Note: the PDK is modified. The flow below ran on ASAP7 with modified .lib files, in which the cells' delays, pin capacitances and power were randomly rescaled. The results are therefore not those of the original ASAP7. The other PDK files (.lef, .gds, wire RC) are unchanged.

### src/rtl/atmega_irq_pkg.sv
// Shared types and constants for the ATmega32A-style interrupt controller.
package atmega_irq_pkg;

   typedef enum logic [1:0] {
      IDLE    = 2'd0,
      PEND    = 2'd1,
      SERVICE = 2'd2,
      HOLDOFF = 2'd3
   } irq_state_t;

   localparam int TIFR_TOV0  = 0;
   localparam int TIFR_OCF0  = 1;
   localparam int TIFR_TOV1  = 2;
   localparam int TIFR_OCF1B = 3;
   localparam int TIFR_OCF1A = 4;
   localparam int TIFR_ICF1  = 5;
   localparam int TIFR_TOV2  = 6;
   localparam int TIFR_OCF2  = 7;

   // External sources sit above the timer bits in the joint pending word.
   localparam int SRC_INT1 = 8;
   localparam int SRC_INT0 = 9;

   localparam logic [13:0] VEC_INT0       = 14'h002;
   localparam logic [13:0] VEC_INT1       = 14'h004;
   localparam logic [13:0] VEC_TIMER_BASE = 14'h008;

endpackage

### src/rtl/interrupt_controller_if.sv
// Handshake between the interrupt controller (master) and the control unit (slave).
interface interrupt_controller_if #(parameter int PC_W = 14);
   logic            boundary_i;
   logic            ack_i;
   logic            reti_i;
   logic            irq_req_o;
   logic [PC_W-1:0] vector_o;
   logic            clr_i_bit_o;
   logic            in_service_o;

   modport master (
      input  boundary_i, ack_i, reti_i,
      output irq_req_o, vector_o, clr_i_bit_o, in_service_o
   );

   modport slave (
      output boundary_i, ack_i, reti_i,
      input  irq_req_o, vector_o, clr_i_bit_o, in_service_o
   );
endinterface

### src/rtl/irq_priority_encoder.sv
// Fixed-priority pick over {INT0,INT1,TIFR[7:0]}; highest set bit wins.
module irq_priority_encoder
   import atmega_irq_pkg::*;
#(
   parameter int              PC_W     = 14,
   parameter logic [PC_W-1:0] VEC_BASE = PC_W'(VEC_TIMER_BASE)
) (
   input  logic [9:0]      pend_i,
   output logic            valid_o,
   output logic [3:0]      idx_o,
   output logic [PC_W-1:0] vec_o
);
   logic [2:0] idx_inv;

   always_comb begin
      valid_o = 1'b0;
      idx_o   = 4'd0;
      for (int i = 0; i < 10; i++) begin
         if (pend_i[i]) begin
            valid_o = 1'b1;
            idx_o   = 4'(i);
         end
      end
      idx_inv = 3'd7 - idx_o[2:0];
      if (idx_o == 4'(SRC_INT0))
         vec_o = PC_W'(VEC_INT0);
      else if (idx_o == 4'(SRC_INT1))
         vec_o = PC_W'(VEC_INT1);
      else
         vec_o = VEC_BASE + PC_W'({idx_inv, 1'b0});
   end
endmodule

### src/rtl/interrupt_controller.sv
// Interrupt entry sequencer: arbitrate, request, clear flag on ack, track ISR to RETI.
// Optional external INT0/INT1 sources: INTERRUPT_CONTROLLER_EXT_INT_EN.
module interrupt_controller
   import atmega_irq_pkg::*;
#(
   parameter int              PC_W     = 14,
   parameter logic [PC_W-1:0] VEC_BASE = PC_W'(VEC_TIMER_BASE)
) (
   input  logic       clk,
   input  logic       clr_n,
   input  logic [7:0] tifr_i,
   input  logic [7:0] timsk_i,
   input  logic       i_bit_i,
`ifdef INTERRUPT_CONTROLLER_EXT_INT_EN
   input  logic [1:0] int_pin_i,
   input  logic [1:0] gicr_i,
   output logic [1:0] intf_o,
`endif
   output logic [7:0] tifr_clr_o,
   interrupt_controller_if.master bus
);
   irq_state_t      state_q, state_d;
   logic [3:0]      idx_q, idx_d;
   logic [PC_W-1:0] vec_q, vec_d;
   logic [7:0]      clr_q, clr_d;
   logic            clri_q, clri_d;
   logic [1:0]      ext_pend;
   logic [9:0]      pend_all;
   logic            enc_valid;
   logic [3:0]      enc_idx;
   logic [PC_W-1:0] enc_vec;

`ifdef INTERRUPT_CONTROLLER_EXT_INT_EN
   logic [1:0] s1_q, s2_q, s3_q, intf_q, intf_d, rise, ext_clr;

   assign rise    = s2_q & ~s3_q;
   assign ext_clr = {(state_q == PEND) && bus.ack_i && (idx_q == 4'(SRC_INT1)),
                     (state_q == PEND) && bus.ack_i && (idx_q == 4'(SRC_INT0))};
   // A fresh edge in the acceptance cycle keeps the flag set.
   assign intf_d   = (intf_q & ~ext_clr) | rise;
   assign ext_pend = {intf_q[0] & gicr_i[0], intf_q[1] & gicr_i[1]};
   assign intf_o   = intf_q;

   always_ff @(posedge clk or negedge clr_n) begin
      if (!clr_n) begin
         s1_q   <= 2'b00;
         s2_q   <= 2'b00;
         s3_q   <= 2'b00;
         intf_q <= 2'b00;
      end else begin
         s1_q   <= int_pin_i;
         s2_q   <= s1_q;
         s3_q   <= s2_q;
         intf_q <= intf_d;
      end
   end
`else
   assign ext_pend = 2'b00;
`endif

   assign pend_all = {ext_pend, tifr_i & timsk_i};

   irq_priority_encoder #(.PC_W(PC_W), .VEC_BASE(VEC_BASE)) u_enc (
      .pend_i  (pend_all),
      .valid_o (enc_valid),
      .idx_o   (enc_idx),
      .vec_o   (enc_vec)
   );

   always_comb begin
      state_d = state_q;
      idx_d   = idx_q;
      vec_d   = vec_q;
      clr_d   = 8'h00;
      clri_d  = 1'b0;
      case (state_q)
         IDLE: begin
            if (bus.boundary_i && i_bit_i && enc_valid) begin
               idx_d   = enc_idx;
               vec_d   = enc_vec;
               state_d = PEND;
            end
         end
         PEND: begin
            if (bus.ack_i) begin
               state_d = SERVICE;
               clri_d  = 1'b1;
               if (!idx_q[3]) clr_d[idx_q[2:0]] = 1'b1;
            end else if (!i_bit_i || !pend_all[idx_q]) begin
               state_d = IDLE;
            end
         end
         SERVICE: if (bus.reti_i) state_d = HOLDOFF;
         HOLDOFF: if (bus.boundary_i) state_d = IDLE;
         default: state_d = IDLE;
      endcase
   end

   always_ff @(posedge clk or negedge clr_n) begin
      if (!clr_n) begin
         state_q <= IDLE;
         idx_q   <= 4'd0;
         vec_q   <= '0;
         clr_q   <= 8'h00;
         clri_q  <= 1'b0;
      end else begin
         state_q <= state_d;
         idx_q   <= idx_d;
         vec_q   <= vec_d;
         clr_q   <= clr_d;
         clri_q  <= clri_d;
      end
   end

   assign bus.irq_req_o    = (state_q == PEND);
   assign bus.vector_o     = vec_q;
   assign bus.clr_i_bit_o  = clri_q;
   assign bus.in_service_o = (state_q == SERVICE);
   assign tifr_clr_o       = clr_q;
endmodule
### src/flat_wrapper.sv
// flat-port wrapper written by rule: the top's interface ports become plain ports
module interrupt_controller_flat import atmega_irq_pkg::*;
#(
   parameter int              PC_W     = 14,
   parameter logic [PC_W-1:0] VEC_BASE = PC_W'(VEC_TIMER_BASE)
)
  (clk, clr_n, tifr_i, timsk_i, i_bit_i, tifr_clr_o, bus_boundary_i, bus_ack_i, bus_reti_i, bus_irq_req_o, bus_vector_o, bus_clr_i_bit_o, bus_in_service_o);
  interrupt_controller_if #(.PC_W(PC_W)) bus_i ();
  input  logic clk;
  input  logic clr_n;
  input  logic [7:0] tifr_i;
  input  logic [7:0] timsk_i;
  input  logic i_bit_i;
  output logic [7:0] tifr_clr_o;
  input wire logic [$bits(bus_i.boundary_i)-1:0] bus_boundary_i;
  input wire logic [$bits(bus_i.ack_i)-1:0] bus_ack_i;
  input wire logic [$bits(bus_i.reti_i)-1:0] bus_reti_i;
  output wire logic [$bits(bus_i.irq_req_o)-1:0] bus_irq_req_o;
  output wire logic [$bits(bus_i.vector_o)-1:0] bus_vector_o;
  output wire logic [$bits(bus_i.clr_i_bit_o)-1:0] bus_clr_i_bit_o;
  output wire logic [$bits(bus_i.in_service_o)-1:0] bus_in_service_o;
  assign bus_i.boundary_i = bus_boundary_i;
  assign bus_i.ack_i = bus_ack_i;
  assign bus_i.reti_i = bus_reti_i;
  assign bus_irq_req_o = bus_i.irq_req_o;
  assign bus_vector_o = bus_i.vector_o;
  assign bus_clr_i_bit_o = bus_i.clr_i_bit_o;
  assign bus_in_service_o = bus_i.in_service_o;
  interrupt_controller #(.PC_W(PC_W), .VEC_BASE(VEC_BASE)) u_core (.clk(clk), .clr_n(clr_n), .tifr_i(tifr_i), .timsk_i(timsk_i), .i_bit_i(i_bit_i), .tifr_clr_o(tifr_clr_o), .bus(bus_i));
endmodule
### config.mk
export PLATFORM = asap7
export DESIGN_NAME = interrupt_controller_flat
export DESIGN_NICKNAME = d
export VERILOG_FILES = /design/src/rtl/atmega_irq_pkg.sv /design/src/rtl/interrupt_controller_if.sv /design/src/rtl/irq_priority_encoder.sv /design/src/rtl/interrupt_controller.sv /design/src/flat_wrapper.sv
export SDC_FILE = /design/constraint.sdc
export NUM_CORES = 1
export LEC_CHECK = 0
export BC_NLDM_LIB_FILES = /design/modified/asap7sc7p5t_AO_RVT_FF_nldm_211120.lib /design/modified/asap7sc7p5t_INVBUF_RVT_FF_nldm_220122.lib /design/modified/asap7sc7p5t_OA_RVT_FF_nldm_211120.lib /design/modified/asap7sc7p5t_SIMPLE_RVT_FF_nldm_211120.lib /design/modified/asap7sc7p5t_SEQ_RVT_FF_nldm_220123.lib
export BUFFER_PORTS_ARGS = -buffer_cell BUFx4_ASAP7_75t_R
export CORE_UTILIZATION = 59
export CORNER = BC
export CTS_CLUSTER_DIAMETER = 10
export DETAILED_ROUTE_END_ITERATION = 12
export HOLD_SLACK_MARGIN = 12.0
export PLACE_DENSITY = 0.88
export SLEW_MARGIN = 5
export SYNTH_ARGS = -nofsm -noshare
export SYNTH_HDL_FRONTEND = slang
export SYNTH_HIERARCHICAL = 1
export SYNTH_MINIMUM_KEEP_SIZE = 0
export SYNTH_SLANG_ARGS = --single-unit
### constraint.sdc
# times in ps, capacitances in fF
create_clock -name clk -period 500 [get_ports clk]
set_input_delay 25 -clock clk [delete_from_list [all_inputs] [get_ports clk]]
set_output_delay 25 -clock clk [all_outputs]
set_load 3 [all_outputs]
### asap7_excerpts/config.mk
# From asap7/config.mk (excerpt)
# A value set with ?= is a default, which the design's own settings replace.
export DONT_USE_CELLS          = *x1p*_ASAP7* *xp*_ASAP7*
export DONT_USE_CELLS          += SDF* ICG*
export IO_PLACER_H             ?= M4
export IO_PLACER_V             ?= M5
export MIN_ROUTING_LAYER       ?= M2
export MIN_CLK_ROUTING_LAYER   ?= M4
export MAX_ROUTING_LAYER       ?= M7
### asap7_excerpts/tech.lef
# From asap7/lef/asap7_tech_1x_201209.lef (excerpt)
LAYER M1
  TYPE ROUTING ;
  DIRECTION VERTICAL ;
  PITCH 0.036 ;
  WIDTH 0.018 ;
END M1
LAYER M2
  TYPE ROUTING ;
  DIRECTION HORIZONTAL ;
  WIDTH 0.018 ;
  PITCH 0.045 0.036 ;
END M2
LAYER M3
  TYPE ROUTING ;
  DIRECTION VERTICAL ;
  PITCH 0.036 ;
  WIDTH 0.018 ;
END M3
LAYER M4
  TYPE ROUTING ;
  DIRECTION HORIZONTAL ;
  PITCH 0.048 ;
  WIDTH 0.024 ;
END M4
LAYER M5
  TYPE ROUTING ;
  DIRECTION VERTICAL ;
  PITCH 0.048 ;
  WIDTH 0.024 ;
END M5
LAYER M6
  TYPE ROUTING ;
  DIRECTION HORIZONTAL ;
  PITCH 0.064 ;
  WIDTH 0.032 ;
END M6
LAYER M7
  TYPE ROUTING ;
  DIRECTION VERTICAL ;
  PITCH 0.064 ;
  WIDTH 0.032 ;
  TYPE ROUTING ;
  DIRECTION VERTICAL ;
END M7
# From asap7/lef/asap7sc7p5t_28_R_1x_220121a.lef (excerpt)
SITE asap7sc7p5t
  CLASS CORE ;
  SIZE 0.054 BY 0.270 ;
END asap7sc7p5t
### asap7_excerpts/setRC.tcl
# From asap7/setRC.tcl (excerpt)
# Resistance in kohm and capacitance in fF, per um of wire. Final timing uses extracted values instead.
set_layer_rc -layer M2 -resistance 4.62311E-02 -capacitance 1.84542E-01
set_layer_rc -layer M3 -resistance 3.63251E-02 -capacitance 1.53955E-01
set_layer_rc -layer M4 -resistance 2.03083E-02 -capacitance 1.89434E-01
set_layer_rc -layer M5 -resistance 1.93005E-02 -capacitance 1.71593E-01
set_layer_rc -layer M6 -resistance 1.18619E-02 -capacitance 1.76146E-01
set_layer_rc -layer M7 -resistance 1.25311E-02 -capacitance 1.47030E-01
set_wire_rc -signal -resistance 3.23151E-02 -capacitance 1.73323E-01
set_wire_rc -clock -resistance 5.13971E-02 -capacitance 1.44549E-01
### asap7_excerpts/modified/cells.lib
/* Modified .lib (not the original ASAP7 values) */
/* Excerpt of the modified library that the flow read. It holds, for a selection of cell families,
   the type with the most instances after synthesis (run 1). It also covers part of the worst setup
   path after layout (run 1). Some of that path's arcs have their delay table, with only the index
   points near the path's slews and loads. The other tables are samples, cut to their first index
   points. Units and nominal conditions, the same in each file, are given once. Other cells,
   attributes and tables are omitted. */
/* /design/modified/asap7sc7p5t_AO_RVT_FF_nldm_211120.lib (modified) */
library (asap7sc7p5t_AO_RVT_FF_nldm_211120) {
  delay_model : table_lookup;
  capacitive_load_unit (1,ff);
  leakage_power_unit : "1pW";
  time_unit : "1ps";
  voltage_unit : "1V";
  nom_voltage : 0.77;
  lu_table_template (delay_template_7x7_x1) {
    variable_1 : input_net_transition;
    variable_2 : total_output_net_capacitance;
  }
  power_lut_template (power_template_7x7_x1) {
    variable_1 : input_transition_time;
    variable_2 : total_output_net_capacitance;
  }
  cell (AO21x1_ASAP7_75t_R) {
    area : 0.08748;
    leakage_power () {
      value : 43.468;
    }
    pin (Y) {
      direction : output;
      function : "(A1 * A2) + (B)";
      max_capacitance : 46.08;
      internal_power () {
        related_pin : "B";
        when : "(!A1 * !A2)";
        rise_power (power_template_7x7_x1) {
          index_1 ("5, 10");
          index_2 ("0.72, 1.44");
          values ( \
            "0.146984, 0.153899", \
            "0.139927, 0.145617" \
          );
        }
      }
    }
    pin (A1) {
      direction : input;
      capacitance : 0.638608;
    }
    pin (A2) {
      direction : input;
      capacitance : 0.653198;
    }
    pin (B) {
      direction : input;
      capacitance : 0.653497;
    }
  }
  cell (AO21x2_ASAP7_75t_R) {
    area : 0.10206;
    pin (Y) {
      direction : output;
      function : "(A1 * A2) + (B)";
      max_capacitance : 92.16;
      timing () {
        related_pin : "A2";
        timing_sense : positive_unate;
        timing_type : combinational;
        cell_rise (delay_template_7x7_x1) {
          index_1 ("80, 160");
          index_2 ("1.44, 2.88");
          values ( \
            "37.4958, 41.0443", \
            "45.7792, 49.6434" \
          );
        }
      }
    }
    pin (A1) {
      direction : input;
      capacitance : 0.638224;
    }
    pin (A2) {
      direction : input;
      capacitance : 0.654625;
    }
    pin (B) {
      direction : input;
      capacitance : 0.654885;
    }
  }
}
/* /design/modified/asap7sc7p5t_INVBUF_RVT_FF_nldm_220122.lib (modified) */
library (asap7sc7p5t_INVBUF_RVT_FF_nldm_211120) {
  lu_table_template (delay_template_7x7_x1) {
    variable_1 : input_net_transition;
    variable_2 : total_output_net_capacitance;
  }
  cell (BUFx2_ASAP7_75t_R) {
    area : 0.0729;
    leakage_power () {
      value : 46.0987;
    }
    pin (Y) {
      direction : output;
      function : "A";
      max_capacitance : 92.16;
      timing () {
        related_pin : "A";
        timing_sense : positive_unate;
        timing_type : combinational;
        cell_rise (delay_template_7x7_x1) {
          index_1 ("5, 10, 20");
          index_2 ("1.44, 2.88");
          values ( \
            "13.0897, 15.4487", \
            "14.6625, 17.0155", \
            "17.4499, 19.7882" \
          );
        }
      }
    }
    pin (A) {
      direction : input;
      capacitance : 0.467404;
    }
  }
  cell (INVx1_ASAP7_75t_R) {
    area : 0.04374;
    leakage_power () {
      value : 12.3942;
    }
    pin (Y) {
      direction : output;
      function : "!A";
      max_capacitance : 46.08;
      timing () {
        related_pin : "A";
        timing_sense : negative_unate;
        timing_type : combinational;
        cell_rise (delay_template_7x7_x1) {
          index_1 ("5, 10");
          index_2 ("0.72, 1.44, 2.88");
          values ( \
            "4.89066, 6.75026, 10.3917", \
            "6.28242, 8.33379, 11.9588" \
          );
        }
      }
    }
    pin (A) {
      direction : input;
      capacitance : 0.731576;
    }
  }
}
/* /design/modified/asap7sc7p5t_OA_RVT_FF_nldm_211120.lib (modified) */
library (asap7sc7p5t_OA_RVT_FF_nldm_211120) {
  lu_table_template (delay_template_7x7_x1) {
    variable_1 : input_net_transition;
    variable_2 : total_output_net_capacitance;
  }
  cell (OA21x2_ASAP7_75t_R) {
    area : 0.10206;
    leakage_power () {
      value : 76.9554;
    }
    pin (Y) {
      direction : output;
      function : "(A1 * B) + (A2 * B)";
      max_capacitance : 92.16;
      timing () {
        related_pin : "A1";
        timing_sense : positive_unate;
        timing_type : combinational;
        cell_rise (delay_template_7x7_x1) {
          index_1 ("5, 10, 20");
          index_2 ("1.44, 2.88, 5.76");
          values ( \
            "12.3085, 14.3, 17.7112", \
            "13.4586, 15.4506, 18.8592", \
            "15.6636, 17.6351, 21.0368" \
          );
        }
      }
    }
    pin (A1) {
      direction : input;
      capacitance : 0.581256;
    }
    pin (A2) {
      direction : input;
      capacitance : 0.609581;
    }
    pin (B) {
      direction : input;
      capacitance : 0.598142;
    }
  }
}
/* /design/modified/asap7sc7p5t_SIMPLE_RVT_FF_nldm_211120.lib (modified) */
library (asap7sc7p5t_SIMPLE_RVT_FF_nldm_250407) {
  lu_table_template (delay_template_7x7) {
    variable_1 : input_net_transition;
    variable_2 : total_output_net_capacitance;
  }
  power_lut_template (power_template_7x7) {
    variable_1 : input_transition_time;
    variable_2 : total_output_net_capacitance;
  }
  cell (AND2x2_ASAP7_75t_R) {
    area : 0.08748;
    cell_leakage_power : 50.2642;
    leakage_power () {
      value : 50.2642;
    }
    pin (Y) {
      direction : output;
      function : "(A * B)";
      max_capacitance : 92.16;
    }
    pin (A) {
      direction : input;
      capacitance : 0.435456;
    }
    pin (B) {
      direction : input;
      capacitance : 0.444298;
    }
  }
  cell (AND5x2_ASAP7_75t_R) {
    area : 0.2916;
    pin (Y) {
      direction : output;
      function : "(A * B * C * D * E)";
      max_capacitance : 368.64;
      timing () {
        related_pin : "E";
        timing_sense : positive_unate;
        timing_type : combinational;
        cell_rise (delay_template_7x7) {
          index_1 ("40, 80");
          index_2 ("23.04, 46.08");
          values ( \
            "83.8675, 123.547", \
            "86.8787, 126.651" \
          );
        }
      }
    }
    pin (A) {
      direction : input;
      capacitance : 0.836705;
    }
    pin (B) {
      direction : input;
      capacitance : 0.799722;
    }
    pin (C) {
      direction : input;
      capacitance : 0.8242;
    }
    pin (D) {
      direction : input;
      capacitance : 0.798559;
    }
    pin (E) {
      direction : input;
      capacitance : 0.789535;
    }
  }
  cell (NAND2x1_ASAP7_75t_R) {
    area : 0.08748;
    cell_leakage_power : 48.9253;
    leakage_power () {
      value : 48.9253;
    }
    pin (Y) {
      direction : output;
      function : "(!A) + (!B)";
      max_capacitance : 46.08;
      timing () {
        related_pin : "A";
        timing_sense : negative_unate;
        timing_type : combinational;
        cell_rise (delay_template_7x7) {
          index_1 ("5, 10");
          index_2 ("0.72, 1.44, 2.88");
          values ( \
            "8.68553, 10.9281, 15.2872", \
            "10.5213, 12.7772, 17.166" \
          );
        }
      }
    }
    pin (A) {
      direction : input;
      capacitance : 0.992662;
    }
    pin (B) {
      direction : input;
      capacitance : 0.994106;
    }
  }
  cell (NOR2x1_ASAP7_75t_R) {
    area : 0.08748;
    cell_leakage_power : 22.9365;
    leakage_power () {
      value : 22.9365;
    }
    pin (Y) {
      direction : output;
      function : "(!A * !B)";
      max_capacitance : 46.08;
      timing () {
        related_pin : "A";
        timing_sense : negative_unate;
        timing_type : combinational;
        cell_rise (delay_template_7x7) {
          index_1 ("5, 10, 20");
          index_2 ("0.72, 1.44");
          values ( \
            "6.10934, 7.81028", \
            "7.20671, 8.96194", \
            "8.62048, 10.7132" \
          );
        }
      }
      internal_power () {
        related_pin : "B";
        rise_power (power_template_7x7) {
          index_1 ("5, 10");
          index_2 ("0.72, 1.44");
          values ( \
            "0.635227, 0.649907", \
            "0.618905, 0.631079" \
          );
        }
      }
    }
    pin (A) {
      direction : input;
      capacitance : 0.860658;
    }
    pin (B) {
      direction : input;
      capacitance : 0.87231;
    }
  }
  cell (OR2x2_ASAP7_75t_R) {
    area : 0.08748;
    cell_leakage_power : 59.8074;
    leakage_power () {
      value : 59.8074;
    }
    pin (Y) {
      direction : output;
      function : "(A) + (B)";
      max_capacitance : 92.16;
      timing () {
        related_pin : "A";
        timing_sense : positive_unate;
        timing_type : combinational;
        cell_rise (delay_template_7x7) {
          index_1 ("5, 10");
          index_2 ("1.44, 2.88");
          values ( \
            "11.5698, 13.4776", \
            "12.834, 14.7368" \
          );
        }
      }
    }
    pin (A) {
      direction : input;
      capacitance : 0.545413;
    }
    pin (B) {
      direction : input;
      capacitance : 0.54344;
    }
  }
  cell (TIELOx1_ASAP7_75t_R) {
    area : 0.04374;
    cell_leakage_power : 0.784841;
    leakage_power () {
      value : 0.784841;
    }
    pin (L) {
      direction : output;
      function : "0";
    }
  }
}
/* /design/modified/asap7sc7p5t_SEQ_RVT_FF_nldm_220123.lib (modified) */
library (asap7sc7p5t_SEQ_RVT_FF_nldm_220123) {
  lu_table_template (delay_template_7x7) {
    variable_1 : input_net_transition;
    variable_2 : total_output_net_capacitance;
  }
  power_lut_template (passive_power_template_7x1) {
    variable_1 : input_transition_time;
  }
  cell (DFFASRHQNx1_ASAP7_75t_R) {
    area : 0.37908;
    leakage_power () {
      value : 104.869;
    }
    pin (QN) {
      direction : output;
      function : "IQN";
      max_capacitance : 46.08;
      timing () {
        related_pin : "CLK";
        timing_sense : non_unate;
        timing_type : rising_edge;
        cell_rise (delay_template_7x7) {
          index_1 ("10, 20, 40, 80");
          index_2 ("2.88, 5.76, 11.52");
          values ( \
            "61.2268, 73.612, 94.732", \
            "64.6926, 77.0817, 98.1938", \
            "69.7208, 82.1091, 103.213", \
            "76.3084, 88.689, 109.804" \
          );
        }
      }
    }
    pin (CLK) {
      direction : input;
      capacitance : 0.513215;
      internal_power () {
        when : "(!D * !RESETN * !SETN * !QN)";
        rise_power (passive_power_template_7x1) {
          index_1 ("5, 10");
          values ( \
            "0.264255, 0.260431" \
          );
        }
      }
    }
    pin (D) {
      direction : input;
      capacitance : 0.635898;
    }
    pin (RESETN) {
      direction : input;
      capacitance : 0.818967;
    }
    pin (SETN) {
      direction : input;
      capacitance : 1.18775;
    }
    ff (IQN,IQNN) {
      clear : "!SETN";
      clocked_on : "CLK";
      next_state : "!D";
      preset : "!RESETN";
    }
  }
}
(results with the modified .lib)
---- Yosys cells after proc, flatten, opt, wreduce, memory -nomap -nowiden ----
Cells that the tools add are included.
operators by class
  magnitude comparators ................... 3
  bitwise gates (word level) .............. 1
  equal/unequal tests ..................... 9
  add/subtract/negate cells ............... 2
  mux-type cells .......................... 32
  reductions and logical operators ........ 9
operator list
  cell                                                                           number
  4-bit 2-to-1 mux                                                               6
  8-bit 2-to-1 mux                                                               3
  1-bit 2-to-1 mux                                                               13
  2-bit 2-to-1 mux                                                               5
  5-bit 2-to-1 mux                                                               2
  8-bit AND                                                                      1
  4-bit == test (second input constant)                                          2
  2-bit case mux with 4 select lines                                             1
  4-bit by 4-bit adder with 5-bit output (first input constant)                  1
  4-bit by 5-bit less-than comparator with 1-bit output (second input constant)  1
  1-bit binary-select mux with 4-bit select                                      1
  2-bit == test (second input constant)                                          2
  3-bit by 4-bit less-than comparator with 1-bit output (second input constant)  1
  2-bit inequality test (second input constant)                                  2
  4-bit AND reduction                                                            1
  1-bit demux with 3-bit select                                                  1
  3-bit by 1-bit >= comparator with 1-bit output (second input constant)         1
  1-bit logical AND                                                              3
  3-bit by 2-bit inequality test with 1-bit output (second input constant)       1
  3-bit subtractor (first input constant)                                        1
  2-bit by 1-bit == test with 1-bit output (second input constant)               1
  1-bit zero test                                                                2
  2-bit zero test                                                                1
  2-bit by 1-bit inequality test with 1-bit output (second input constant)       1
  other kinds (2)                                                                2
storage, ports and cells
  bits of input ports ..................... 22
  word-level logic and storage cells ...... 61
  output and inout port bits .............. 25
  flip-flop bits (word level) ............. 29

---- Depth between registers and ports, before layout ----
Gate-level depths: netlist (run 1).
  depth in word-level cells ............... 12
  depth in mapped cells ................... 10
  mapped depth without buffers ............ 10

---- By module ----
The synthesis (run 1) kept the hierarchy.
by module, submodules not included
  module                instances  cells an instance  sequential area each (µm²)  area each (µm²)
  interrupt_controller  1          154                10.993                      21.680
  irq_priority_encoder  1          34                 0.000                       2.624

---- Least setup slack after synthesis (run 1) ----
OpenSTA, ideal clock, no wires.
  path type ............................... in2reg
  start ................................... input tifr_i[6]
  end ..................................... register u_core.idx_q[2]
  path slack .............................. 280.5 ps
  arrival ................................. 200.5 ps
  stages .................................. 9
  data required time ...................... 481.0 ps
  path buffers ............................ 1
  setup time .............................. 19.0 ps
  cells stage by stage .................... AND2x2 > OR2x2 > OR3x1 > OR2x2 > OR5x1 > AND5x2 > BUFx4f > NOR2x1 > AO21x2
on the way
  longest elaborated chain between the ends .. 5
RTL lines
  element                        RTL line                     RTL
  from (decl)                    flat_wrapper.sv:11           input logic [7:0] tifr_i;
  8-bit AND                      interrupt_controller.sv:61   assign pend_all = {ext_pend, tifr_i & timsk_i};
  1-bit 2-to-1 mux (2 in a row)  irq_priority_encoder.sv:19   if (pend_i[i]) begin
  via u_core.enc_valid           interrupt_controller.sv:29   logic enc_valid;
  1-bit logical AND              interrupt_controller.sv:78   if (bus.boundary_i && i_bit_i && enc_valid) begin
  2-bit AND reduction (no line)  -
  to (signal assigned)           interrupt_controller.sv:108  idx_q <= idx_d;
  to (decl)                      interrupt_controller.sv:23   logic [3:0] idx_q, idx_d;
The timed path passes the listed nets, and every way through them passes these cells.
A chain may end at the register's enable or synchronous reset.

---- Final worst setup path (run 1) ----
  start ................................... register u_core.state_q[0]
  end ..................................... register u_core.idx_q[1]
on the way
  longest elaborated chain between the ends .. 2
RTL lines
  element                        RTL line                     RTL
  from (decl)                    interrupt_controller.sv:22   irq_state_t state_q, state_d;
  from (signal assigned)         interrupt_controller.sv:107  state_q <= state_d;
  2-bit zero test                interrupt_controller.sv:76   case (state_q)
  2-bit AND reduction (no line)  -
Every way passes these cells.

---- Use of the excerpt's cells after synthesis (run 1) ----
instances and area
  library cell      number  total area (µm²)
  INVx1             36      1.575
  DFFASRHQNx1       29      10.993
  NOR2x1            20      1.750
  AO21x1            19      1.662
  AND2x2            15      1.312
  BUFx2             14      1.021
  AO21x2            5       0.510
  OR2x2             4       0.350
  OA21x2            3       0.306
  NAND2x1           2       0.175
  TIELOx1           2       0.087
  AND5x2            1       0.292
  other types (18)  38      4.272
  total             188     24.305

---- Slew, load and delay along the final worst setup path (run 1) ----
Extracted parasitics: loads include the wires, and delays are computed at the effective capacitance, not at the whole load.
start of the path
  path type ............................... reg2reg
  clock arrival at the launching flip-flop .. 37.4 ps
arc by arc
  library cell  pins       edge in and out  input wire delay (ps)  input slew (ps)  load (fF)  cell delay (ps)  arrival at the output (ps)
  DFFASRHQNx1   CLK -> QN  rise -> rise     0.0                    24.4             7.65       84.7             122.1
  AND5x2        E -> Y     rise -> rise     0.7                    72.2             29.00      93.2             216.0
  AO21x2        A2 -> Y    rise -> rise     5.6                    128.6            0.78       40.8             262.4
end of the path
  arrival ................................. 262.5 ps
  data required time ...................... 521.0 ps
  path slack .............................. 258.5 ps

(results with the modified .lib)
==> results of run 1 <==
per-layer routing:
metal	vias up	share of wire, %	GRT usage, %
M3	104	49	16.2
M2	891	31	14.3
M6	0	0	0
M7	-	0	0
M1	695	-	-
M4	25	13	4.14
M5	0	6.3	4.03
worst paths after layout:
check / endpoint / from / depth (start not counted)
worst max register to register: u_core/idx_q[1]$_DFFE_PN0P_ / u_core/state_q[0]$_DFFE_PN0P_ / 2
worst max-delay path: u_core/idx_q[1]$_DFFE_PN0P_ / u_core/state_q[0]$_DFFE_PN0P_ / 2
worst min-delay path: u_core/state_q[0]$_DFFE_PN0P_ / i_bit_i / 4
worst min register to register: u_core/bus.vector_o[0]$_DFFE_PN0P_ / u_core/bus.vector_o[0]$_DFFE_PN0P_ / 2
min in group asynchronous: u_core/bus.vector_o[12]$_DFFE_PN0P_ / clr_n / 3
max in group asynchronous: u_core/bus.vector_o[2]$_DFFE_PN0P_ / clr_n / 3
logic make-up (layout without fill, tap and decap cells):
family                 Yosys count  after routing  synth area share (%)
other                            3             46                 0.540
buffers and inverters           56             94                  13.7
flip-flops                      29             29                  45.2
AND/OR/NAND/NOR                 64             64                  25.1
AO/OA/AOI/OAI                   36             36                  15.4
final cells by class:
cell class	instances	area, um2	share of cell area [%]
clock buffer	5	0.365	1.16
tap	46	1.34	4.28
inverter	37	1.66	5.30
clock inverter	3	0.204	0.651
tie	46	2.01	6.42
timing repair buffer	49	4.91	15.7
sequential	29	11.0	35.1
multi-input combinational	100	9.86	31.4
what timing repair did:
item                                   4_1_cts  5_1_grt
gates resized for setup                      0        0
hold buffers                                 3        0
setup endpoints to repair                    0        0
endpoints found under the hold margin       30        0
sequential cells by signal (all words and copies together), names as in the netlist:
signal and flops:
u_core/idx_q 4, u_core/bus.vector_o 14, u_core/bus.clr_i_bit_o 1, u_core/tifr_clr_o 8, u_core/state_q 2
power breakdown:
group | switching (mW) | leakage [nW] | internal (mW)
Sequential | 0.0336 | 1.76 | 0.0966
Combinational | 0.0902 | 6.18 | 0.105
Clock | 0.0335 | 0.165 | 0.0124
layout by cell type (no fill, tap or decap), types with 3 or more instances in the layout:
cell / n
TIELOx1: 17
AO21x1: 19
AND3x1: 5
AO21x2: 5
AND2x2: 15
OA21x2: 3
BUFx4: 46
BUFx2: 8
OR2x2: 4
TIEHIx1: 29
DFFASRHQNx1: 29
AND4x1: 5
INVx1: 36
AND3x2: 6
NOR2x1: 20
OR4x1: 3
critical path, cell delays in order, from the launching register on:
cell,delay (ps)
DFFASRHQNx1,85
AND5x2,93
AO21x2,41
==> summary.md, run 1 <==
| Metric | Value |
|---|---|
| Final period util | 48.3% |
| Final setup margin | 259 ps |
| Crit path max fanout | 34 |
| Yosys warns | 34 |
| # IOs | 47 |
| Skew-Pair Late Insertion Delay | 38 ps |
| Post-Place Setup Slack | 230 ps |
| H-tree depth | 2 |
| Seq/Total Area, Yosys | 45.2% |
| Max-cap violation count | 0 |
| Total number of vias | 1715 |
| Leading area contributor after synthesis | DFFASRHQNx1 |
| GP Congestion | 0.494 |
| Starting density of the core | 61.4% |
| Fillers | 215 |
| Most frequent cell after synthesis | INVx1 |
| DRT M2 WL | 129 um |
| Synth top area share | 45.2% |
| Max IR drop VDD | 4010 uV |
| Final Core Density | 79.2% |
| Status | finished clean |
| Pleak | 8.11 nW |
| Power, Total | 372 uW |
| Total wire length | 413 um |
| Vias in the first global route | 1627 |
| Port bufs | 46 |
| Setup Fix Bufs, Post-CTS | 0 |
| Avg Cell Area, Syn | 0.129 um2 |
| Clock sink total | 29 |
| Final Non-Filler Cells | 315 |
| Fmax | 4140 MHz |
| Vias/cell | 5.44 |
| Placed cell count | 304 |
| Hold Fails Final Rpt | 0 |
| Synthesized instance count | 188 |
| Post-synth top cells | 36 x INVx1, 29 x DFFASRHQNx1, 20 x NOR2x1 |
| Clk buf depth | 2 |
| Post-synthesis async set-or-reset flop share | 100% |
| WL/cell | 1.31 um |
| M4 WL post-DR | 54 um |
| Hold Slack | 16.6 ps |
| CP arrival | 262 ps |
| CP Launch Type | flip-flop |
| HP Class | input pin to flip-flop |
| DRC | 0 |
| Top cells by area, synth | DFFASRHQNx1 45%, NOR2x1 7.2%, AO21x1 6.8%, INVx1 6.5%, AND2x2 5.4% |
| DR iter-0 viols | 43 |
| Root Buffer | BUFx2 |
| DR WL M3 | 203 um |
| DR pass1 iterations | 2 |
| First-pass GRT wire length | 683 um |
| Finished Cell Area | 31.3 um2 |
| CTS Buf Count | 5 |
| Slew HR | 59.6% |
| Row count | 23 |
| Largest net degree at the start of global routing | 35 |
| Grt total ovfl | 0 |
| Die width | 8.42 um |
| N_diodes | 0 |
| CP endpoint kind | flip-flop |
| Placeable Area | 39.6 um2 |
| Worst Skew | 4.02 ps |
| Seq cells post-synth | 29 |
| CTS tree | built |
| Nets@finish | 290 |
| Final HPWL DP | 329 um |
| Final setup vio count | 0 |
| Synth cell types | 30 |
| Pwr per Cell Area | 11900 nW/um2 |
| Reg2reg setup slack | 259 ps |
| Crit Path Class | flip-flop to flip-flop |
| Max-slew violations | 0 |
| Overall Global Routing Usage | 7.81% |
| Clk slew on worst S/H paths | 24 ps |
| Req. time, crit path | 521 ps |
| Prevailing post-synth register cell | DFFASRHQNx1 |
| TNS Setup | 0 ps |
| Final ANT Viol Nets | 0 |
| Area grow syn2layout | 29.0% |
| Mapped cell area | 24.3 um2 |
| Layout cell share with drive strength beyond 1 | 35.7% |
| Worst Tran Pin Value | 129 ps |
| Die Height | 8.42 um |
| Area after DPL | 30.6 um2 |
| Die Footprint | 70.9 um2 |
| Fin crit period | 241 ps |
| RSZ-0062 raised after global routing | no |
Note: power is estimated with default switching activity, not from simulation.
==> inputs of run 2 (changes only) <==
--- a/config.mk
+++ b/config.mk
@@ -7,12 +7,12 @@
 export LEC_CHECK = 0
 export BC_NLDM_LIB_FILES = /design/modified/asap7sc7p5t_AO_RVT_FF_nldm_211120.lib /design/modified/asap7sc7p5t_INVBUF_RVT_FF_nldm_220122.lib /design/modified/asap7sc7p5t_OA_RVT_FF_nldm_211120.lib /design/modified/asap7sc7p5t_SIMPLE_RVT_FF_nldm_211120.lib /design/modified/asap7sc7p5t_SEQ_RVT_FF_nldm_220123.lib
 export BUFFER_PORTS_ARGS = -buffer_cell BUFx4_ASAP7_75t_R
-export CORE_UTILIZATION = 59
+export CORE_UTILIZATION = 55
 export CORNER = BC
 export CTS_CLUSTER_DIAMETER = 10
 export DETAILED_ROUTE_END_ITERATION = 12
 export HOLD_SLACK_MARGIN = 12.0
-export PLACE_DENSITY = 0.88
+export PLACE_DENSITY = 0.83
 export SLEW_MARGIN = 5
 export SYNTH_ARGS = -nofsm -noshare
 export SYNTH_HDL_FRONTEND = slang
==> constraint.sdc (replaced) <==
# times in ps, capacitances in fF
create_clock -name clk -period 235 [get_ports clk]
set_input_delay 11.75 -clock clk [delete_from_list [all_inputs] [get_ports clk]]
set_output_delay 11.75 -clock clk [all_outputs]
set_load 3 [all_outputs]
(results with the modified .lib)
==> run 2 against run 1 <==
  * Core utilization shrank 3.1 points
  * Combinational power is 130% higher
  * Non-clock buffer count increased by 11
  * Wire length shrank 3.6%
  * Worst hold slack got worse by 1.1 ps
  * Sequential share of layout area fell by 1.2 points
  * Sequential cell count is the same
  * Global-route usage is 0.58 points lower
  * Setup slack got worse by 230 ps
  * Die area grew 5.5%
  * Critical endpoint is now u_core/state_q[1]$_DFFE_PN0P_
  * Highest routed layer unchanged
==> summary.md, run 2 (synthesis gave the netlist of run 1 again) <==
| Metric | Value |
|---|---|
| # IOs | 47 |
| PostCTS Resize Cnt | 0 |
| DRC | 0 |
| Placeable Area | 42.7 um2 |
| Final setup vio count | 0 |
| Status | finished clean |
| Reg2reg setup slack | 34 ps |
| Vias/cell | 5.12 |
| CP Launch Type | input pin |
| Reg2Reg Depth | 6 |
| TNS Setup | 0 ps |
| Total number of vias | 1678 |
| Hold Fails Final Rpt | 0 |
| Crit path max fanout | 3 |
| Crit Path Class | input pin to flip-flop |
| Nets@finish | 301 |
| Hold Path Origin | bus_boundary_i |
| Max-slew violations | 0 |
| Skew-Pair Late Insertion Delay | 36 ps |
| Clk buf depth | 2 |
| Final HPWL DP | 316 um |
| Worst hold stages | 4 |
| RSZ-0062 raised after global routing | no |
| Fmax | 4940 MHz |
| Clk pwr share | 13.4% |
| Net Sw Power | 329 uW |
| CTS Buf Count | 5 |
| CP arrival | 235 ps |
| DR pass1 iterations | 3 |
| Final ANT Viol Nets | 0 |
| Most frequent cells in the layout | 46 x BUFx4, 36 x INVx1, 29 x DFFASRHQNx1, 29 x TIEHIx1, 20 x NOR2x1 |
| Max reg flops | 14 |
| Worst Tran Pin Value | 90.9 ps |
| Pwr per Cell Area | 25200 nW/um2 |
| FF-to-FF End | u_core/state_q[1]$_DFFE_PN0P_ |
| Overall Global Routing Usage | 7.23% |
| Layout cell share with drive strength beyond 1 | 38.2% |
| Die Height | 8.65 um |
| Power, Total | 818 uW |
| Fin crit period | 202 ps |
| Max-cap violation count | 0 |
| DR iter-0 viols | 16 |
| Pleak | 8.65 nW |
| CTS tree | built |
| Die Footprint | 74.8 um2 |
| Final period util | 86.1% |
| Row count | 24 |
| Fillers | 229 |
| Area grow syn2layout | 33.7% |
| Largest net degree at the start of global routing | 30 |
| Worst hold endpoint | u_core/bus.vector_o[7]$_DFFE_PN0P_ |
| Die width | 8.65 um |
| Most common cell after layout, fill and taps aside | BUFx4 |
| H-tree depth | 2 |
| HP Class | input pin to flip-flop |
| Vias in the first global route | 1518 |
| Clock sink total | 29 |
| GP Congestion | 0.510 |
| Sw frac | 40.2% |
| Starting density of the core | 56.9% |
| Port bufs | 46 |
| Slew HR | 71.6% |
| Worst Skew | 3.05 ps |
| Flop pwr share | 31.7% |
| N_diodes | 0 |
| WL/cell | 1.21 um |
| Hold_buf cts | 8 |
| Worst r2r src | u_core/state_q[0]$_DFFE_PN0P_ |
| Req. time, crit path | 267 ps |
| Logic pwr share | 54.9% |
| Pint | 489 uW |
| Setup Fix Bufs, Post-CTS | 0 |
| Root Buffer | BUFx2 |
| CP endpoint kind | flip-flop |
| Max IR drop VDD | 4430 uV |
| First-pass GRT wire length | 692 um |
| Grt total ovfl | 0 |
| Total wire length | 398 um |
| Clk slew on worst S/H paths | 21 ps |
## run 2: how the worst max path moves through the flow
| stage | startpoint | endpoint | slack, ps | depth (start not counted) |
|---|---|---|---|---|
| 4_1_cts | tifr_i[7] | u_core/state_q[1]$_DFFE_PN0P_ | 38 | 12 |
| 3_5_place_dp | tifr_i[7] | u_core/state_q[1]$_DFFE_PN0P_ | 11 | 11 |
| 3_3_place_gp | tifr_i[7] | u_core/state_q[1]$_DFFE_PN0P_ | 12 | 11 |
| 2_1_floorplan | tifr_i[6] | u_core/idx_q[2]$_DFFE_PN0P_ | 29 | 9 |
| 5_1_grt | tifr_i[7] | u_core/state_q[1]$_DFFE_PN0P_ | 31 | 12 |
| 6_report | tifr_i[7] | u_core/state_q[1]$_DFFE_PN0P_ | 33 | 12 |
## run 2: area by class of cell
cell class / instances / area [um2] / share of cell area (%)
Clock buffer: 7 / 0.656 / 2.02
Clock inverter: 1 / 0.0583 / 0.179
Inverter: 37 / 1.66 / 5.11
Multi-Input combinational cell: 100 / 9.86 / 30.3
Sequential cell: 29 / 11.0 / 33.8
Tap cell: 48 / 1.40 / 4.31
Tie cell: 46 / 2.01 / 6.19
Timing Repair Buffer: 60 / 5.86 / 18.0
## run 2: per-stage QoR
step	worst slack, ps	std cells	cell area, um2	utilization [%]	hold slack (ps)
final	32.6	328	32.5	76.1	15.5
after global routing	30.5	328	32.5	76.1	14.3
after CTS	38.5	328	32.5	76.1	15.2
after detailed placement	10.7	312	31.2	73.1	17.0
after global placement	12.5	312	31.2	73.1	16.7
after floorplan	28.8	231	26.2	-	-9.89
## run 2: power groups by stage
stage	sequential [mW]	combinational (mW)	clock [mW]
after global placement	0.263	0.440	0
after detailed placement	0.263	0.441	0
after global routing	0.264	0.469	0.118
after CTS	0.259	0.448	0.110
final	0.259	0.450	0.110
after floorplan	0.246	0.350	0
## run 2: critical path, cell delays in order
cell and delay [ps]:
BUFx4 16, AND2x2 20, OR2x2 14, OR3x1 17, OR2x2 14, OR5x1 30, NAND3x1 20, AO21x1 22
OA211x2 17, INVx1 7, AO32x1 30, BUFx2 15
## run 2: metal layers
layer	vias up	global-route usage [%]	wire (um)	part of all wire (%)
M6	0	0	0	0
M1	717	-	-	-
M2	838	15.6	145	36
M7	-	0	0	0
M4	23	2.99	44	11
M3	100	13.8	191	48
M5	0	3.19	16	4.0
==> inputs of run 3 (changes only) <==
--- a/config.mk
+++ b/config.mk
@@ -13,9 +13,11 @@
 export DETAILED_ROUTE_END_ITERATION = 12
 export HOLD_SLACK_MARGIN = 12.0
 export PLACE_DENSITY = 0.83
+export REMOVE_ABC_BUFFERS = 1
 export SLEW_MARGIN = 5
 export SYNTH_ARGS = -nofsm -noshare
 export SYNTH_HDL_FRONTEND = slang
 export SYNTH_HIERARCHICAL = 1
 export SYNTH_MINIMUM_KEEP_SIZE = 0
 export SYNTH_SLANG_ARGS = --single-unit
+export TNS_END_PERCENT = 100
(results with the modified .lib)
==> run 3 against run 2 <==
  * Core utilization fell by 0.20 points
  * Register-to-register slack worse by 9 ps
  * Clock power about the same
  * Clock-buffer cell count did not move
  * Via count increased by 2.6%
  * Worst hold slack worse by 0.24 ps
  * Power decreased by 0.14%
  * Largest power group unchanged
==> summary.md, run 3 (synthesis gave the netlist of run 1 again) <==
| Metric | Value |
|---|---|
| Status | finished clean |
| Hold Fails Final Rpt | 0 |
| Placeable Area | 42.7 um2 |
| Root Buffer | BUFx2 |
| Reg2reg setup slack | 25 ps |
| DRC | 0 |
| Final setup vio count | 0 |
| Total number of vias | 1722 |
| First-pass GRT wire length | 682 um |
| Nets@finish | 300 |
| Vias in the first global route | 1586 |
| GR Layer Usage M2 | 14.9% |
| Largest net degree at the start of global routing | 30 |
| Port bufs | 46 |
| Worst r2r src | u_core/state_q[0]$_DFFE_PN0P_ |
| Fin crit period | 210 ps |
| Post-Place Setup Slack | 9.52 ps |
| Overall Global Routing Usage | 7.10% |
| Max-cap violation count | 0 |
| Worst hold stages | 4 |
| Clk buf depth | 2 |
| GP Congestion | 0.511 |
| TNS Setup | 0 ps |
| GR peak layer | M2 |
| M3 Usage GRT | 13.5% |
| Req. time, crit path | 254 ps |
| Pleak | 8.62 nW |
| Skew-Pair Late Insertion Delay | 37 ps |
| Most frequent cells in the layout | 46 x BUFx4, 36 x INVx1, 29 x DFFASRHQNx1, 29 x TIEHIx1, 20 x NOR2x1 |
| Setup Fix Bufs, Post-CTS | 0 |
| Layout cell share with drive strength beyond 1 | 38.0% |
| Die Height | 8.65 um |
| DR pass1 iterations | 2 |
| FF-to-FF End | u_core/tifr_clr_o[2]$_DFF_PN0_ |
| Worst Skew | 3.69 ps |
| Final HPWL DP | 321 um |
| Die width | 8.65 um |
| PostCTS Resize Cnt | 0 |
| Final setup margin | 25.1 ps |
| GRT M4 Usage | 2.56% |
| H-tree depth | 2 |
| Die Footprint | 74.8 um2 |
| Power, Total | 817 uW |
| N_diodes | 0 |
| Vias/cell | 5.27 |
| Reg2Reg Depth | 4 |
| DR iter-0 viols | 28 |
| Max reg flops | 14 |
| Crit Path Class | flip-flop to flip-flop |
| Final ANT Viol Nets | 0 |
| Hold_buf cts | 8 |
| Worst hold endpoint | u_core/bus.vector_o[7]$_DFFE_PN0P_ |
| Area after DPL | 31.1 um2 |
| Crit path max fanout | 7 |
| Placed cell count | 311 |
| WL/cell | 1.21 um |
| Fmax | 4760 MHz |
| CP endpoint kind | flip-flop |
| CP Launch Type | flip-flop |
| HP Class | input pin to flip-flop |
| Total wire length | 397 um |
| Final Core Density | 75.9% |
| Area grow syn2layout | 33.4% |
| RSZ-0062 raised after global routing | no |
| Max-slew violations | 0 |
| Finished Cell Area | 32.4 um2 |
| Hold Path Origin | bus_boundary_i |
| Clock sink total | 29 |
| Max IR drop VDD | 4860 uV |
| Most common cell after layout, fill and taps aside | BUFx4 |
| # IOs | 47 |
| Grt total ovfl | 0 |
| Row count | 24 |
| CTS tree | built |
| CP arrival | 229 ps |
| Pwr per Cell Area | 25200 nW/um2 |
| Clk slew on worst S/H paths | 22 ps |
| Starting density of the core | 56.9% |
| CTS Buf Count | 5 |
| Slew HR | 69.5% |
| Final Non-Filler Cells | 327 |
| Final period util | 89.3% |
| Hold Slack | 15.3 ps |
| Worst Tran Pin Value | 97.7 ps |
run 3: critical path, cell delays in order (launching register included):
cell and delay [ps]:
DFFASRHQNx1 84, INVx4 14, AND3x1 32, AND3x1 32, AND3x2 28
run 3: worst max path at each step:
| stage | start | slack (ps) | endpoint | cells after the start |
|---|---|---|---|---|
| 3_5_place_dp | tifr_i[7] | 10 | u_core/state_q[0]$_DFFE_PN0P_ | 11 |
| 4_1_cts | u_core/state_q[0]$_DFFE_PN0P_ | 27 | u_core/tifr_clr_o[2]$_DFF_PN0_ | 4 |
| 5_1_grt | u_core/state_q[0]$_DFFE_PN0P_ | 22 | u_core/tifr_clr_o[2]$_DFF_PN0_ | 4 |
| 3_3_place_gp | tifr_i[7] | 11 | u_core/idx_q[0]$_DFFE_PN0P_ | 10 |
| 2_1_floorplan | tifr_i[6] | 11 | u_core/idx_q[0]$_DFFE_PN0P_ | 8 |
| 6_report | u_core/state_q[0]$_DFFE_PN0P_ | 25 | u_core/tifr_clr_o[2]$_DFF_PN0_ | 4 |
run 3: area by class of cell:
| cell class | instances | area (um2) |
|---|---|---|
| well taps | 48 | 1.40 |
| tie cells | 46 | 2.01 |
| fillers | 253 | 10.3 |
| multi-input cells | 100 | 9.86 |
| clock buffers | 7 | 0.656 |
| flip-flops and latches | 29 | 11.0 |
| inverters | 37 | 1.66 |
| clock inverters | 1 | 0.0583 |
| repair buffers | 59 | 5.77 |
run 3: power by group:
group	leakage [nW]	total, mW	switching [mW]	internal (mW)
sequential	1.76	0.267	0.0612	0.206
clock	0.266	0.111	0.0643	0.0462
combinational	6.59	0.440	0.205	0.235
total	8.62	0.817	0.330	0.487
run 3: per-layer routing:
layer / wire length, um / share of wire (%)
M4: 36 / 9.1
M2: 143 / 36
M7: 0 / 0
M5: 23 / 5.8
M6: 0 / 0
M3: 193 / 49
